===== src/rtl/serial_word_receiver.sv =====
// Serial-in, parallel-out receiver for start/data/stop framed bit streams.
// Reassembles WIDTH data bits (LSB- or MSB-first) into a valid/ready output register.
module serial_word_receiver #(
  parameter int WIDTH = 4
) (
  input  logic             clk,
  input  logic             reset,
  input  logic             sin,
  input  logic             sin_valid,
  input  logic             lsb_first,
  output logic [WIDTH-1:0] out,
  output logic             out_valid,
  input  logic             out_ready,
  output logic             busy,
  output logic             frame_err,
  output logic             overrun
);

  localparam int CW = (WIDTH > 1) ? $clog2(WIDTH) : 1;

  typedef enum logic [1:0] {
    IDLE = 2'd0,
    DATA = 2'd1,
    STOP = 2'd2
  } state_t;

  state_t           state_q, state_d;
  logic [CW-1:0]    cnt_q;
  logic             order_q;
  logic [WIDTH-1:0] shreg_q;
  logic             last_bit;
  logic             word_done;
  logic             stop_bad;

  assign last_bit = (cnt_q == CW'(WIDTH - 1));
  assign busy     = (state_q != IDLE);

  // NOTE: every output of this block gets a default first so no path leaves a value held (no latch).
  always_comb begin
    state_d   = state_q;
    word_done = 1'b0;
    stop_bad  = 1'b0;
    case (state_q)
      IDLE: if (sin_valid && !sin) state_d = DATA;
      DATA: if (sin_valid && last_bit) state_d = STOP;
      STOP: begin
        if (sin_valid) begin
          state_d   = IDLE;
          word_done = sin;
          stop_bad  = !sin;
        end
      end
      default: state_d = IDLE;
    endcase
  end

  // NOTE: sequential state uses non-blocking assignments so all registers update from pre-edge values.
  always_ff @(posedge clk) begin
    if (reset) state_q <= IDLE;
    else       state_q <= state_d;
  end

  // NOTE: the shift register is reset even though each frame overwrites it, so out can never show X.
  always_ff @(posedge clk) begin
    if (reset) begin
      cnt_q   <= '0;
      order_q <= 1'b0;
      shreg_q <= '0;
    end else if (sin_valid) begin
      case (state_q)
        IDLE: begin
          if (!sin) begin
            order_q <= lsb_first;
            cnt_q   <= '0;
          end
        end
        DATA: begin
          // LSB-first shifts right so the first bit ends up at bit 0.
          if (order_q) shreg_q <= {sin, shreg_q[WIDTH-1:1]};
          else         shreg_q <= {shreg_q[WIDTH-2:0], sin};
          cnt_q <= cnt_q + CW'(1);
        end
        default: ;
      endcase
    end
  end

  always_ff @(posedge clk) begin
    if (reset) begin
      out       <= '0;
      out_valid <= 1'b0;
      frame_err <= 1'b0;
      overrun   <= 1'b0;
    end else begin
      frame_err <= stop_bad;
      if (word_done) begin
        if (!out_valid || out_ready) begin
          out       <= shreg_q;
          out_valid <= 1'b1;
        end else begin
          overrun <= 1'b1;
        end
      end else if (out_valid && out_ready) begin
        out_valid <= 1'b0;
      end
    end
  end

endmodule


===== config.mk =====
export PLATFORM = ihp-sg13g2
export DESIGN_NAME = serial_word_receiver
export DESIGN_NICKNAME = d
export VERILOG_FILES = /design/src/rtl/serial_word_receiver.sv
export SDC_FILE = /design/constraint.sdc
export NUM_CORES = 1
export LEC_CHECK = 0
export BUFFER_PORTS_ARGS = -buffer_cell sg13g2_buf_2
export CORE_UTILIZATION = 25
export CTS_CLUSTER_SIZE = 7
export DETAILED_ROUTE_END_ITERATION = 8
export GPL_TIMING_DRIVEN = 1
export HOLD_SLACK_MARGIN = 0.12
export PLACE_DENSITY = 0.41
export SYNTH_ARGS = -nofsm -noshare
export SYNTH_HDL_FRONTEND = slang
export SYNTH_SLANG_ARGS = --single-unit

===== constraint.sdc =====
create_clock -name clk -period 1.6 [get_ports clk]
set_clock_uncertainty 0.1 [all_clocks]
set_input_delay 0.48 -clock clk [delete_from_list [all_inputs] [get_ports clk]]
set_output_delay 0.48 -clock clk [all_outputs]
set_load 0.05 [all_outputs]

==> results of run 1 <==
## sequential cells by signal, indices dropped and copies added, names as in the netlist
register	count
cnt_q	2
frame_err	1
order_q	1
out	4
out_valid	1
overrun	1
shreg_q	4
state_q	2
## how the worst max path moves through the flow
stage                     from  slack (ns)          to
floorplan            sin_valid        0.50      out[0]
global placement           sin        0.32      out[3]
detailed placement   sin_valid        0.29  shreg_q[3]
CTS                 state_q[0]        0.29        busy
global route        state_q[0]        0.22        busy
finish              state_q[0]        0.30        busy
## worst reg2reg max path, stage by stage (launching register included)
cell	delay, ns
dfrbpq_1	0.26
nand3b_1	0.18
buf_1	0.16
nor2b_1	0.10
nor3_1	0.10
## per-stage QoR
step                instances  hold slack, ns  power (mW)  worst slack [ns]  cell area, sq um
floorplan                 101           0.190       0.597             0.499              1610
global placement          115           0.185       0.612             0.319              1730
detailed placement        115           0.193       0.612             0.292              1730
CTS                       120           0.204       0.821             0.287              1800
global route              120           0.229       0.848             0.224              1800
finish                    120           0.194       0.809             0.304              1800
## placed cells by master (no fill, tap or decap)
master,synthesis,final
nand2_1,2,2
buf_1,1,4
tiehi,1,16
or2_1,2,2
nand3_1,2,2
nand3b_1,2,2
nor2b_1,16,16
nand2b_2,1,1
o21ai_1,5,5
nor3_1,6,6
buf_4,0,5
nor2_1,6,6
dfrbpq_1,16,16
nand2b_1,4,4
nor3_2,1,1
nand4_1,1,1
mux2_1,9,9
inv_1,2,2
a21oi_1,5,5
nor2b_2,1,1
and2_1,1,1
buf_2,2,13
## layer usage
layer | routed length, um | share of wire, %
Metal2 | 1210 | 53
Metal3 | 1070 | 47
Metal4 | 2 | 0.088
Metal5 | 0 | 0
## cell type report
class	count	area, sq um
Timing Repair Buffer	17	147
Clock buffer	5	72.6
Tie cell	16	116
Inverter	2	10.9
Multi-Input combinational cell	64	673
Sequential cell	16	784
Fill cell	406	4000
## report_power, final
part           switching, mW  internal [mW]
Clock                 0.0888          0.114
Combinational         0.0253         0.0219
Sequential           0.00635          0.552
## cells by family (layout without fill, tap and decap cells)
| logic type | after synthesis | in the layout | share of synthesized area, % |
|---|---|---|---|
| buffers and inverters | 5 | 24 | 2.42 |
| AO/OA/AOI/OAI | 10 | 10 | 6.05 |
| AND/OR/NAND/NOR | 45 | 45 | 27.9 |
| other | 1 | 16 | 0.484 |
| multiplexers | 9 | 9 | 10.9 |
| flip-flops | 16 | 16 | 52.2 |
==> qor.csv, run 1 <==
stage,metric,value,unit
outcome,status,completed,
clock_network,Clock transition at path regs,0.04,ns
critical_path,Crit. End Element,primary output,
timing,fmax,0.772,GHz
floorplanning,DIE AREA,0.0126,sq mm
synthesis,Synth Register Bits,16,
floorplanning,core area,0.00581,sq mm
detailed_routing,routed wire length,2280,um
detailed_routing,DRT Pass-1 Iters,2,
detailed_routing,routed vias/inst,5.05,
floorplanning,io pins,14,
clock_network,Root Buffer,buf_4,
detailed_routing,drt drc,0,
critical_path,R2R setup slack,0.57,ns
detailed_routing,total number of vias,606,
layout,fin nets,128,
critical_path,CP Max Fanout,8,
timing,worst slew pin tran,0.198,ns
clock_network,CTS Buffer Depth,2,
timing,Max Slew Vio Count,0,
min_path,Hold Crit Start,overrun,
timing,Rel. slew slack,92.1,%
power_and_ir_drop,Lkg Pwr,253,nW
timing,min cycle time layout,1.30,ns
synthesis,Synth Cell Area,0.00150,sq mm
critical_path,crit path cell chain,nor2_1 > inv_1 > buf_2,
global_route,Total Routing Usage GR,2.90,%
critical_path,crit path kind,reg -> out,
critical_path,Worst EP arrival,0.72,ns
clock_network,CTS-repair resized insts,0,
timing,RSZ-0062 raised after global routing,false,
critical_path,WP buf/inv,2,
timing,Fin. Hold Viols,0,
global_route,vias in the first global route,666,
job,MaxCap Viol Count,0,
min_path,Min-Delay Path Class,reg -> reg,
clock_network,CTS tree,built,
floorplanning,# Taps,0,
clock_network,htree depth,2,
critical_path,Worst path slowest cell,dfrbpq_1,
clock_network,worst skew pair latency,0.18,ns
timing,"Setup violations, final",0,
critical_path,critical path data required time,1.02,ns
layout,P&R area growth vs syn,20.2,%
floorplanning,Initial Utilization,25.8,%
critical_path,R2R cell count,4,
clock_network,Num CTS Buffers,5,
clock_network,# Post-CTS Setup Buffers,0,
placement,dpl hpwl,1810,um
synthesis,post-synthesis sequential area ratio,52.2,%
synthesis,Post-synth top flop,dfrbpq_1,
synthesis,Yosys cell types,21,
synthesis,synth top area cells,"dfrbpq_1 (52%), mux2_1 (11%), nor2b_1 (9.7%)",
min_path,Hold EP,overrun,
global_route,initial antenna violation count,0,
floorplanning,die width,112,um
detailed_routing,ANT nets after route,0,
layout,n_diodes,0,
global_route,Metal4 GRT Util,0,%
clock_network,CTS Sinks,16,
synthesis,top-area cell type share of the netlist area,52.2,%
critical_path,cell family with most CP delay,flip-flops,
synthesis,synth cell count leaders,"dfrbpq_1 (16), nor2b_1 (16), mux2_1 (9)",
global_route,GRT busiest layer,Metal2,
power_and_ir_drop,Max VDD drop,1600,uV
clock_network,# hold bufs at CTS,0,
critical_path,reg2reg end,shreg_q[1],
synthesis,"area leader, netlist",dfrbpq_1,
layout,Final Util,31.1,%
layout,share of layout cells above drive strength 1,17.5,%
global_route,largest net degree at the start of global routing,9,
timing,max-fanout violation count,0,
global_route,Metal3 usage,5.29,%
critical_path,Critical R2R Launch,state_q[0],
detailed_routing,initial drt markers,13,
global_route,GR Overflow Total,0,
power_and_ir_drop,power density over cell area,448,mW/mm^2
floorplanning,Die Ht,112,um
min_path,Worst Hold Depth,2,
placement,gpl congestion,0.443,
timing,Fin Setup TNS,0,ns
critical_path,Critical Path Stages,3,
global_route,Metal2 usage,6.40,%
synthesis,Cells after Synth,86,
placement,PortBufs,13,
floorplanning,Rows,20,
detailed_routing,DR WL/cell,19.0,um
synthesis,"Avg Cell Area, Syn",17.4,sq um
global_route,global-route wire length before repair,3780,um
timing,Tcrit/Tclk final,81.0,%
critical_path,worst stage delay on the critical path,0.24,ns
synthesis,"Warnings, synthesis",1,
critical_path,startpoint types,register,
Power figures use the tool's default switching activity.
==> run 2: changes to the inputs <==
clock period = 1.2 ns   (was 1.6 ns; I/O delays follow)
==> qor.csv, run 2 (same netlist as run 1, synthesis figures left out) <==
stage,metric,value,unit
outcome,status,completed,
layout,top flop regs,"out x4, shreg_q x4",
clock_network,htree depth,2,
floorplanning,# Taps,0,
floorplanning,Rows,20,
layout,"commonest non-fill, non-tap cells in the layout","nor2b_1 (16), tiehi (16), dfrbpq_1 (14), buf_2 (14), mux2_1 (9)",
critical_path,Worst EP arrival,0.66,ns
job,MaxCap Viol Count,0,
layout,P&R area growth vs syn,21.5,%
placement,Placed Instances,116,
global_route,largest net degree at the start of global routing,9,
placement,gpl congestion,0.443,
critical_path,critical path data required time,0.74,ns
critical_path,Crit. End Element,primary output,
clock_network,CTS Buffer Depth,2,
detailed_routing,DRT Pass-1 Iters,4,
timing,RSZ-0062 raised after global routing,false,
floorplanning,Initial Utilization,25.8,%
timing,"Setup violations, final",0,
power_and_ir_drop,power density over cell area,595,mW/mm^2
critical_path,CP Max Fanout,8,
detailed_routing,routed vias/inst,5.23,
clock_network,Root Buffer,buf_4,
detailed_routing,drt drc,0,
timing,Fin. Hold Viols,0,
detailed_routing,total number of vias,633,
placement,PortBufs,13,
floorplanning,io pins,14,
clock_network,worst skew pair latency,0.18,ns
layout,n_diodes,0,
global_route,initial antenna violation count,0,
detailed_routing,routed wire length,2440,um
placement,dpl hpwl,1930,um
global_route,Total Routing Usage GR,2.99,%
power_and_ir_drop,Max VDD drop,3480,uV
layout,share of layout cells above drive strength 1,20.7,%
clock_network,Num CTS Buffers,5,
layout,fin nets,129,
timing,fmax,0.890,GHz
clock_network,CTS Sinks,16,
floorplanning,die width,112,um
clock_network,CTS-repair resized insts,1,
timing,Tcrit/Tclk final,93.7,%
floorplanning,core area,0.00581,sq mm
timing,Fin Setup TNS,0,ns
clock_network,# hold bufs at CTS,0,
detailed_routing,ANT nets after route,0,
global_route,vias in the first global route,669,
timing,max-fanout violation count,0,
clock_network,Clock transition at path regs,0.04,ns
global_route,GR Overflow Total,0,
timing,min cycle time layout,1.12,ns
clock_network,# Post-CTS Setup Buffers,0,
floorplanning,DIE AREA,0.0126,sq mm
global_route,global-route wire length before repair,3920,um
layout,Non-Filler Instances,121,
min_path,Min-Delay Path Class,reg -> reg,
detailed_routing,DR WL/cell,20.2,um
detailed_routing,initial drt markers,32,
timing,worst slew pin tran,0.186,ns
timing,Max Slew Vio Count,0,
floorplanning,Die Ht,112,um
clock_network,CTS tree,built,
critical_path,startpoint types,register,
critical_path,crit path kind,reg -> out,
power_and_ir_drop,Lkg Pwr,251,nW
timing,Rel. slew slack,92.6,%
[run 2: power by group]
part | internal [mW] | switching, mW
Clock | 0.152 | 0.121
Combinational | 0.0312 | 0.0346
Sequential | 0.737 | 0.00914
Total | 0.920 | 0.164
[run 2: routing by layer]
metal   vias to the layer above  track usage, %  wire length, um  part of all wire (%)
Metal3                       10            5.11             1110                    45
Metal1                      356               -                -                     -
Metal2                      267            7.06             1310                    54
Metal5                        -               0                0                     0
Metal4                        0               0               21                  0.86
[run 2: worst max-delay path: stages, from the launching register on]
cell	delay (ns)
dfrbpq_2	0.22
nor2_1	0.09
inv_1	0.06
buf_4	0.11
[run 2: final cells by class]
cell class              count  area (sq um)
clock buffers               5          72.6
fillers                   407          3980
inverters                   2          10.9
multi-input cells          64           673
flip-flops and latches     16           787
tie cells                  16           116
repair buffers             18           163
[run 2: through the flow]
step / hold WS [ns] / power (mW) / instance area (sq um) / utilization, % / worst slack, ns
after global routing: 0.231 / 1.13 / 1820 / 31.4 / 0.0198
after CTS: 0.205 / 1.10 / 1820 / 31.3 / 0.0193
after floorplan: 0.190 / 0.796 / 1610 / - / 0.219
after detailed placement: 0.195 / 0.818 / 1740 / 30.0 / 0.0569
after global placement: 0.184 / 0.817 / 1740 / 30.0 / 0.0669
final: 0.202 / 1.09 / 1820 / 31.4 / 0.0760
[run 2: final timing paths]
path / startpoint / end / slack [ns] / cells past startpoint
min reg2reg: overrun / overrun / 0.20 / 2
max reg2reg: state_q[0] / out[3] / 0.24 / 3
min: overrun / overrun / 0.20 / 2
max: state_q[0] / busy / 0.08 / 3
==> run 3: changes to the inputs <==
CORE_UTILIZATION = 29   (was 25)
PLACE_DENSITY = 0.46   (was 0.41)
==> qor.csv, run 3 (same netlist as run 1, synthesis figures left out) <==
stage,metric,value,unit
floorplanning,DIE AREA,0.0114,sq mm
placement,Post-DP Area,0.00175,sq mm
detailed_routing,drt drc,0,
clock_network,Clock transition at path regs,0.04,ns
layout,footprint of the multi-input gates,673,sq um
layout,P&R area growth vs syn,21.9,%
floorplanning,# Taps,0,
detailed_routing,routed vias/inst,5.05,
layout,sequential cell area,787,sq um
clock_network,CTS tree,built,
clock_network,htree depth,2,
detailed_routing,initial drt markers,36,
timing,Rel. slew slack,93.0,%
timing,final worst slack,0.0473,ns
timing,Fin Setup TNS,0,ns
timing,worst slew pin tran,0.176,ns
placement,gpl congestion,0.464,
detailed_routing,routed wire length,2380,um
floorplanning,Rows,18,
clock_network,worst skew pair latency,0.18,ns
timing,Fin. Hold Viols,0,
critical_path,critical path data required time,0.74,ns
global_route,initial antenna violation count,0,
global_route,Total Routing Usage GR,3.42,%
global_route,largest net degree at the start of global routing,9,
timing,Max Slew Vio Count,0,
layout,"commonest non-fill, non-tap cells in the layout","nor2b_1 (16), tiehi (16), dfrbpq_1 (14)",
layout,share of layout cells above drive strength 1,20.7,%
layout,Non-Filler Instances,121,
job,MaxCap Viol Count,0,
power_and_ir_drop,Lkg Pwr,191,nW
critical_path,CP Max Fanout,8,
placement,Placed Instances,116,
layout,filler instances,339,
floorplanning,core area,0.00487,sq mm
timing,"Setup violations, final",0,
min_path,Min-Delay Path Class,reg -> reg,
timing,min cycle time layout,1.15,ns
detailed_routing,total number of vias,611,
critical_path,startpoint types,register,
floorplanning,io pins,14,
outcome,status,completed,
critical_path,crit path kind,reg -> out,
clock_network,CTS Buffer Depth,2,
layout,fin nets,129,
timing,RSZ-0062 raised after global routing,false,
timing,fmax,0.868,GHz
global_route,GR Overflow Total,0,
layout,top flop regs,"out x4, shreg_q x4",
critical_path,Crit. End Element,primary output,
detailed_routing,DR WL/cell,19.7,um
clock_network,Root Buffer,buf_4,
power_and_ir_drop,power density over cell area,592,mW/mm^2
global_route,vias in the first global route,645,
global_route,global-route wire length before repair,4020,um
critical_path,Worst EP arrival,0.69,ns
detailed_routing,ANT nets after route,0,
floorplanning,Die Ht,107,um
clock_network,CTS Sinks,16,
floorplanning,die width,107,um
placement,dpl hpwl,1800,um
placement,PortBufs,13,
layout,n_diodes,0,
clock_network,Num CTS Buffers,5,
layout,finished layout cell area,0.00183,sq mm
floorplanning,Initial Utilization,30.8,%
detailed_routing,DRT Pass-1 Iters,3,
power_and_ir_drop,Max VDD drop,2320,uV
timing,Tcrit/Tclk final,96.1,%
placement,pre-CTS setup slack,0.0562,ns
timing,max-fanout violation count,0,
## run 3: critical path, cell delays in order, from the launching register on
cell      delay (ns)
dfrbpq_2        0.22
nor2_1          0.09
inv_1           0.06
buf_2           0.14
## run 3: worst paths after layout
check,to,start,slack [ns],cells past startpoint
worst max-delay path,busy,state_q[0],0.05,3
worst min register to register,overrun,overrun,0.19,2
worst max register to register,out[1],state_q[0],0.26,3
worst min-delay path,overrun,overrun,0.19,2
## run 3: cell type report
type / instances / area share (%)
Clock buffer: 5 / 3.97
Multi-Input combinational cell: 64 / 36.8
Tie cell: 16 / 6.35
Sequential cell: 16 / 43.1
Inverter: 2 / 0.595
Timing Repair Buffer: 18 / 9.23
## run 3: power by group
part | switching [mW] | total (mW) | internal, mW
combinational | 0.0342 | 0.0659 | 0.0317
clock | 0.118 | 0.271 | 0.152
sequential | 0.00926 | 0.746 | 0.737
total | 0.162 | 1.08 | 0.921
## run 3: layer usage
metal | vias to the layer above | GRT usage (%) | wire [um]
Metal3 | 2 | 5.57 | 1110
Metal2 | 252 | 8.44 | 1270
Metal1 | 357 | - | -
Metal5 | - | 0 | 0
Metal4 | 0 | 0 | 3
## run 3: what timing repair did
item,in CTS,in global routing
hold buffers,0,0
setup buffers,0,0
endpoints found under the setup margin,1,0
gates resized for setup,2,0
## run 3: metrics by stage
stage / power [mW] / utilization [%] / hold slack (ns)
2_1_floorplan: 0.796 / - / 0.190
3_3_place_gp: 0.819 / 36.0 / 0.182
3_5_place_dp: 0.819 / 36.0 / 0.188
4_1_cts: 1.10 / 37.6 / 0.198
5_1_grt: 1.13 / 37.6 / 0.214
6_report: 1.08 / 37.6 / 0.190
